## src/rtl/result_reader_pkg.sv

```systemverilog
// Shared definitions for the result read-back path: state encoding and the
// default address/data/word-count constants also used by the write-back unit.
package result_reader_pkg;

  localparam int RR_ADDR_W     = 8;
  localparam int RR_DATA_W     = 18;
  localparam int RR_NUM_WORDS  = 32;
  localparam int RR_RY_TIMEOUT = 15;

  typedef enum logic [2:0] {
    ST_IDLE  = 3'd0,
    ST_ISSUE = 3'd1,
    ST_WAIT  = 3'd2,
    ST_HOLD  = 3'd3,
    ST_DONE  = 3'd4
  } rr_state_e;

endpackage

```

## src/rtl/result_reader.sv

```systemverilog
// Walks NUM_WORDS consecutive result-SRAM addresses from base_addr and streams
// each 18-bit result out on a valid/ready port; aborts if ry never arrives.
module result_reader
  import result_reader_pkg::*;
#(
  parameter int ADDR_W     = RR_ADDR_W,
  parameter int DATA_W     = RR_DATA_W,
  parameter int NUM_WORDS  = RR_NUM_WORDS,
  parameter int RY_TIMEOUT = RR_RY_TIMEOUT
) (
  input  logic              clk,
  input  logic              rst,
  input  logic              rd_start,
  input  logic [ADDR_W-1:0] base_addr,
  output logic              cs_n,
  output logic              we_n,
  output logic [ADDR_W-1:0] address,
  input  logic [31:0]       read_data,
  input  logic              ry,
  output logic [DATA_W-1:0] out_data,
  output logic              out_valid,
  input  logic              out_ready,
  output logic              busy,
  output logic              rd_done,
  output logic              rd_err
);

  // Output stream handshake: a word moves when out_valid & out_ready are both
  // high on a rising clk edge; once raised, out_valid and out_data hold until
  // that transfer (only reset can drop them early).

  localparam int WCNT_W = $clog2(NUM_WORDS);
  localparam int TMO_W  = $clog2(RY_TIMEOUT + 1);
  localparam logic [WCNT_W-1:0] LAST_WORD = WCNT_W'(NUM_WORDS - 1);
  localparam logic [TMO_W-1:0]  TMO_LAST  = TMO_W'(RY_TIMEOUT - 1);

  // All FSM state lives in one struct so checkers can bind to ctrl_q.
  typedef struct packed {
    rr_state_e         state;
    logic [WCNT_W-1:0] word_cnt;
    logic [TMO_W-1:0]  tmo_cnt;
  } ctrl_t;

  ctrl_t             ctrl_q, ctrl_d;
  logic              cs_n_d;
  logic [ADDR_W-1:0] address_d;
  logic [DATA_W-1:0] out_data_d;
  logic              out_valid_d;
  logic              busy_d;
  logic              rd_done_d;
  logic              rd_err_d;

  // Result words are narrower than the SRAM bus; the top bits are dropped.
  logic unused_rd_hi;
  assign unused_rd_hi = ^read_data[31:DATA_W];

  assign we_n = 1'b1;

  always_ff @(posedge clk or posedge rst) begin
    if (rst) begin
      ctrl_q    <= '{state: ST_IDLE, word_cnt: '0, tmo_cnt: '0};
      cs_n      <= 1'b1;
      address   <= '0;
      out_data  <= '0;
      out_valid <= 1'b0;
      busy      <= 1'b0;
      rd_done   <= 1'b0;
      rd_err    <= 1'b0;
    end else begin
      ctrl_q    <= ctrl_d;
      cs_n      <= cs_n_d;
      address   <= address_d;
      out_data  <= out_data_d;
      out_valid <= out_valid_d;
      busy      <= busy_d;
      rd_done   <= rd_done_d;
      rd_err    <= rd_err_d;
    end
  end

  always_comb begin
    ctrl_d      = ctrl_q;
    cs_n_d      = cs_n;
    address_d   = address;
    out_data_d  = out_data;
    out_valid_d = out_valid;
    rd_done_d   = 1'b0;
    rd_err_d    = rd_err;

    unique case (ctrl_q.state)
      ST_IDLE: begin
        if (rd_start) begin
          ctrl_d.state    = ST_ISSUE;
          ctrl_d.word_cnt = '0;
          address_d       = base_addr;
          rd_err_d        = 1'b0;
        end
      end
      ST_ISSUE: begin
        cs_n_d         = 1'b0;
        ctrl_d.tmo_cnt = '0;
        ctrl_d.state   = ST_WAIT;
      end
      ST_WAIT: begin
        if (ry) begin
          out_data_d   = read_data[DATA_W-1:0];
          out_valid_d  = 1'b1;
          cs_n_d       = 1'b1;
          ctrl_d.state = ST_HOLD;
        end else begin
          ctrl_d.tmo_cnt = ctrl_q.tmo_cnt + TMO_W'(1);
          // Last permitted wait cycle without ry: give up on the whole run.
          if (ctrl_q.tmo_cnt == TMO_LAST) begin
            rd_err_d     = 1'b1;
            cs_n_d       = 1'b1;
            ctrl_d.state = ST_IDLE;
          end
        end
      end
      ST_HOLD: begin
        if (out_ready) begin
          out_valid_d = 1'b0;
          if (ctrl_q.word_cnt == LAST_WORD) begin
            rd_done_d    = 1'b1;
            ctrl_d.state = ST_DONE;
          end else begin
            ctrl_d.word_cnt = ctrl_q.word_cnt + WCNT_W'(1);
            address_d       = address + ADDR_W'(1);
            ctrl_d.state    = ST_ISSUE;
          end
        end
      end
      ST_DONE: begin
        ctrl_d.state = ST_IDLE;
      end
      default: begin
        ctrl_d.state = ST_IDLE;
        cs_n_d       = 1'b1;
        out_valid_d  = 1'b0;
      end
    endcase

    busy_d = (ctrl_d.state != ST_IDLE);
  end

endmodule

```

## config.mk

```make
export PLATFORM = asap7
export DESIGN_NAME = result_reader
export DESIGN_NICKNAME = d
export VERILOG_FILES = /design/src/rtl/result_reader_pkg.sv /design/src/rtl/result_reader.sv
export SDC_FILE = /design/constraint.sdc
export NUM_CORES = 1
export LEC_CHECK = 0
export ABC_AREA = 1
export CAP_MARGIN = 5
export CORE_ASPECT_RATIO = 0.8
export CORE_MARGIN = 1
export CORE_UTILIZATION = 65
export CORNER = TC
export CTS_BUF_LIST = BUFx8_ASAP7_75t_R
export CTS_CLUSTER_DIAMETER = 15
export DETAILED_ROUTE_END_ITERATION = 6
export DONT_BUFFER_PORTS = 1
export PLACE_DENSITY_LB_ADDON = 0.3
export SLEW_MARGIN = 20
export SYNTH_ARGS = -nofsm -noshare
export SYNTH_HDL_FRONTEND = slang
export SYNTH_SLANG_ARGS = --single-unit
```

## constraint.sdc

```tcl
# times in ps, capacitances in fF
create_clock -name clk -period 760 [get_ports clk]
set_clock_uncertainty 5 [all_clocks]
set_input_delay 76 -clock clk [delete_from_list [all_inputs] [get_ports clk]]
set_output_delay 76 -clock clk [all_outputs]
set_load 5 [all_outputs]
```

==> flow_summary.toml, run 1 <==
[run_status]
outcome = "complete, no violations"

[critical_path]
crit_top_cell = "NAND2x1"
worstReg2RegStart = "ctrl_q[9]"
cp-end-kind = "flop"
cpPeakStageDelay_ps = 87
r2r_slack_ps = 425
cp-start-kind = "flop"
required_ps = 787
path_cells = "NAND2x1 -> NOR2x1 -> NAND2x1 -> NAND2x1 -> NAND2x1 -> OAI21x1 -> AOI21x1"
crit_slowest_cell = "DFFASRHQNx1"
cp_max_fo = 22
crit_type = "reg2reg"
r2r-end = "ctrl_q[1]"
crit_path_start = "ctrl_q[9]"
critPathArrivalTime_ps = 362
reg2reg_depth = 7

[sta]
tns_ps = 0
hold_viol = 0
drv_slew = 0
setup-violations-final = 0
min_period_over_period_pct = 44.07
maxSlewHeadroom_pct = 51.58
timing.fmax_mhz = 2986
period_minus_slack_ps = 334.9
tightest_slew_ps = 155.0
rsz0062_at_grt = "false"

[place]
port_buffers = 0
gp_congestion = 0.5214
dp_hpwl_um = 433.3

[floorplanning]
rows = 23
core_area_sq_um = 50.64
start_util_pct = 68.90
fp.dieW_um = 10.19
ios = 77
dieArea_sq_um = 87.16
die_height_um = 8.553

[finish]
layout_common_cells = "INVx1, TIEHIx1, DFFASRHQNx1"
finalNetCount = 339
area_growth_pct = 10.66
diodes = 0
drive_gt1_share_pct = 13.22

[detailed_routing]
drc = 0
firstDrtPassIters = 2
drt-total-wl_um = 569
vias = 2224
via_per_inst = 6.522
wire_per_inst_um = 1.669
detail-route-antenna-nets = 0
drt_iter0_markers = 57

[clocking]
cts_root_buffer = "BUFx8"
clk_pin_slew_worst_paths_ps = 18
postCtsSetupBuffers = 0
cts-buffers-inserted = 5
cts-htree-levels = 2
cts.sinks = 42
cts_buffer_depth = 2
cts_resized = 0
clkLatencyLatePin_ps = 49
cts_tree = "done"
hold_buffers = 0

[power]
ir_drop_uv = 3882
power_density_nw_per_um2 = 9320
p_leak_nw = 22.79
p_total_w = 0.0003598

[synthesis]
avgSynthCellArea_sq_um = 0.1374
yosys_register_bits = 42
synth.distinct_cells = 28
syn_area_sq_um = 34.89
ys_warn_count = 1
yosysSeqAreaShare_pct = 45.63
synthCells = 254

[global_routing]
track_usage_pct = 8.259
grt_overflow = 0
grt_max_degree = 43
grt_pass1_vias = 2080
grt_first_pass_wirelength_um = 927

[min_path]
hold_depth = 2
min_from = "read_data[10]"
worst_hold_path.endpoint = "out_data[10]"
worstHoldPathType = "in2reg"

[job]
max_cap_violations = 0
## metrics by stage
| step | cells | worst slack, ps | instance area, sq um | hold WS [ps] | utilization, % |
|---|---|---|---|---|---|
| floorplan | 296 | 500.5 | 36.73 | 51.32 | - |
| global placement | 333 | 423.7 | 37.24 | 53.87 | 73.54 |
| detailed placement | 333 | 420.3 | 37.24 | 55.83 | 73.54 |
| CTS | 341 | 424.6 | 38.61 | 35.96 | 76.25 |
| global route | 341 | 413.0 | 38.61 | 34.59 | 76.25 |
| finish | 341 | 425.1 | 38.61 | 36.13 | 76.25 |
## worst max-delay path, delay by kind of cell (launching register included)
family,cells,cell delay (ps)
simple gates,5,194
flops,1,87
compound gates,2,30
## cell families (layout without fill, tap and decap cells)
| logic type | after synthesis | after routing | share of synthesized area [%] |
|---|---|---|---|
| DFF | 42 | 42 | 45.63 |
| and+or+nand+nor | 92 | 92 | 25.78 |
| xor gates and xnor gates | 7 | 7 | 3.218 |
| AOI/OAI and AO/OA | 56 | 56 | 16.67 |
| buffers and inverters | 56 | 55 | 8.567 |
| other | 1 | 43 | 0.1254 |
## worst max path at each step
stage | end | cells after the start | slack [ps]
3_5_place_dp | ctrl_q[1] | 7 | 420
6_report | ctrl_q[1] | 7 | 425
3_3_place_gp | ctrl_q[1] | 7 | 424
4_1_cts | address[7] | 5 | 425
5_1_grt | address[7] | 5 | 413
2_1_floorplan | address[5] | 7 | 501
## sequential cells by signal (all words and copies together), names as in the netlist
name / count
rd_err: 1
address: 8
ctrl_q: 12
out_data: 18
out_valid: 1
cs_n: 1
busy: 1
## cell type report
cell class / count / area, sq um
Clock buffer: 5 / 0.8748
Clock inverter: 3 / 0.4957
Fill cell: 257 / 12.03
Inverter: 46 / 2.070
Multi-Input combinational cell: 155 / 15.94
Sequential cell: 42 / 15.92
Tap cell: 46 / 1.341
Tie cell: 43 / 1.881
Timing Repair Buffer: 1 / 0.08748
## synth_stat cells, drive strengths merged
| master | count | area, sq um |
|---|---|---|
| NOR3 | 3 | 0.4811 |
| OAI22 | 3 | 0.4374 |
| NOR2 | 19 | 1.895 |
| AO21 | 24 | 2.100 |
| AOI21 | 9 | 1.050 |
| TIEHI | 1 | 0.04374 |
| DFFASRHQN | 42 | 15.92 |
| OA21 | 7 | 0.7144 |
| OR2 | 4 | 0.3499 |
| INV | 46 | 2.070 |
| AND2 | 2 | 0.1750 |
| AND3 | 20 | 1.750 |
| XNOR2 | 4 | 0.6415 |
| BUF | 10 | 0.9185 |
| XOR2 | 3 | 0.4811 |
| NAND2 | 32 | 2.916 |
| AND4 | 1 | 0.1021 |
| OR3 | 7 | 0.6124 |
| OAI21 | 13 | 1.516 |
| NAND3 | 3 | 0.6124 |
| OR4 | 1 | 0.1021 |
## routing by layer
layer,up-vias,GRT usage [%],wire [um]
M1,836,-,-
M2,1161,17.81,183
M3,177,15.47,263
M4,50,3.730,79
M5,0,3.960,42
M6,0,0,0
M7,-,0,0
## power breakdown
| group | total [W] | internal, W | switching (W) |
|---|---|---|---|
| registers | 0.000124 | 0.0000997 | 0.0000241 |
| clock network | 0.0000499 | 0.0000247 | 0.0000251 |
| logic | 0.000186 | 0.0000596 | 0.000127 |
(Power assumes the default switching activity.)
==> inputs of run 2 (changes only) <==
==> constraint.sdc (replaced) <==
# times in ps, capacitances in fF
create_clock -name clk -period 323 [get_ports clk]
set_clock_uncertainty 5 [all_clocks]
set_input_delay 32.3 -clock clk [delete_from_list [all_inputs] [get_ports clk]]
set_output_delay 32.3 -clock clk [all_outputs]
set_load 5 [all_outputs]
==> run 2 against run 1 <==
Global-route usage is 1.9 points higher. Maximum frequency is 17% higher. First-iteration DRC count is 63% higher. Combinational power grew to 2.5 times the previous value. Die area stayed put. Via count is 11% higher.
==> flow_summary.toml, run 2 (synthesis gave the netlist of run 1 again) <==
[sta]
setup-violations-final = 0
timing.fmax_mhz = 3504
min_period_over_period_pct = 88.36
rsz0062_at_grt = "false"
tns_ps = 0
period_minus_slack_ps = 285.4
hold_viol = 0
drv_slew = 0
maxSlewHeadroom_pct = 58.53
tightest_slew_ps = 132.7

[global_routing]
m3_usage_pct = 19.77
track_usage_pct = 10.16
grtUsagem4_pct = 3.778
grt_max_degree = 21
grt_use_m2_pct = 23.07
grt_pass1_vias = 2311
grt_overflow = 0
grt_first_pass_wirelength_um = 1124
grt-busiest-layer = "M2"

[job]
max_cap_violations = 0

[finish]
layout_common_cells = "INVx1, TIEHIx1, DFFASRHQNx1"
area_growth_pct = 20.02
top_register = "out_data"
finalNetCount = 383
drive_gt1_share_pct = 24.48
largest_reg_flops = 18
reg.largest.list = "out_data: 18 flops, ctrl_q: 12 flops, address: 8 flops"
diodes = 0

[power]
power_density_nw_per_um2 = 20910
swShare_pct = 48.58
internal-power_w = 0.0004501
p_switching_w = 0.0004253
ir_drop_uv = 9626
p_comb_share_pct = 53.4
seqPwrFrac_pct = 33.4
p_leak_nw = 26.88
clkPwrFrac_pct = 13.2
p_total_w = 0.0008754

[detailed_routing]
drt-total-wl_um = 680
drt_iter0_markers = 93
drc = 0
vias = 2478
wire_per_inst_um = 1.766
detail-route-antenna-nets = 0
via_per_inst = 6.436
firstDrtPassIters = 4

[floorplanning]
die_height_um = 8.553
ios = 77
rows = 23
start_util_pct = 68.90
dieArea_sq_um = 87.16
fp.dieW_um = 10.19
core_area_sq_um = 50.64

[critical_path]
path_cells = "INVx3 -> AND3x1 -> NAND2x1 -> OAI21x1 -> BUFx3 -> NAND2x1 -> OAI21x1"
cp_max_fo = 12
crit_buf_inv = 2
cp-start-kind = "flop"
cp-end-kind = "flop"
critPathArrivalTime_ps = 310
crit_slowest_cell = "DFFASRHQNx1"
cpPeakStageDelay_ps = 88
crit_type = "reg2reg"
critPathTopFamily = "simple AND/OR/NAND/NOR gates"
required_ps = 347

[clocking]
cts_root_buffer = "BUFx8"
postCtsSetupBuffers = 0
cts-buffers-inserted = 5
cts_tree = "done"
cts-htree-levels = 2
clk_pin_slew_worst_paths_ps = 18
cts_buffer_depth = 2
cts.sinks = 42
clkLatencyLatePin_ps = 49

[place]
dp_hpwl_um = 459.6
gp_congestion = 0.5225
port_buffers = 0

[run_status]
outcome = "complete, no violations"

[min_path]
worstHoldPathType = "in2reg"
run 2: changes by cell type in the layout (fill, tap and decap cells not counted):
cell,before,now
BUFx2,0,40
BUFx3,1,5
run 2: final cells by class:
type,instances,area (sq um)
repair buffers,45,3.353
inverters,46,2.070
fillers,212,8.763
well taps,46,1.341
multi-input cells,155,15.94
clock inverters,3,0.4957
flip-flops and latches,42,15.92
clock buffers,5,0.8748
tie cells,43,1.881
run 2: metrics by stage:
step | instances | hold WS, ps | setup WS (ps) | area [sq um] | utilization, %
after floorplan | 296 | 46.25 | 63.54 | 36.73 | -
after global placement | 337 | 43.19 | 40.13 | 37.59 | 74.23
after detailed placement | 337 | 45.12 | 37.94 | 37.59 | 74.23
after CTS | 385 | 0.8466 | 40.71 | 41.87 | 82.70
after global routing | 385 | 1.177 | 26.06 | 41.87 | 82.70
final | 385 | 0.5628 | 37.58 | 41.87 | 82.70
run 2: power groups by stage:
stage | combinational [W] | sequential, W | clock (W)
final | 0.000468 | 0.000292 | 0.000115
after global routing | 0.000490 | 0.000296 | 0.000121
after CTS | 0.000463 | 0.000291 | 0.000117
after detailed placement | 0.000447 | 0.000295 | 0
after global placement | 0.000442 | 0.000293 | 0
after floorplan | 0.000422 | 0.000290 | 0
run 2: layer usage:
layer | vias up | wire, um | share of wire [%]
M1 | 924 | - | -
M2 | 1284 | 207 | 30
M3 | 221 | 330 | 49
M4 | 49 | 102 | 15
M5 | 0 | 40 | 5.9
M6 | 0 | 0 | 0
M7 | - | 0 | 0
run 2: worst paths after layout:
| kind | from | to | slack, ps | depth (start not counted) |
|---|---|---|---|---|
| max | ctrl_q[9] | address[3] | 38 | 7 |
| min | base_addr[1] | address[1] | 0.6 | 3 |
| max reg2reg | ctrl_q[9] | address[3] | 38 | 7 |
| min reg2reg | cs_n | cs_n | 54 | 1 |
| max in group asynchronous | rst | out_data[7] | 214 | 3 |
| min in group asynchronous | rst | address[6] | 7 | 2 |
run 2: worst register-to-register path: cells and delay by family (launching register included):
kind                   cells  stage delay [ps]
AOI/OAI and AO/OA          2               20
buffers and inverters      2               59
DFF                        1               88
and+or+nand+nor            3               95
run 2: what timing repair did:
action / 4_1_cts / 5_1_grt
hold endpoints to repair: 33 / 0
hold buffers: 40 / 0
gates resized for setup: 0 / 0
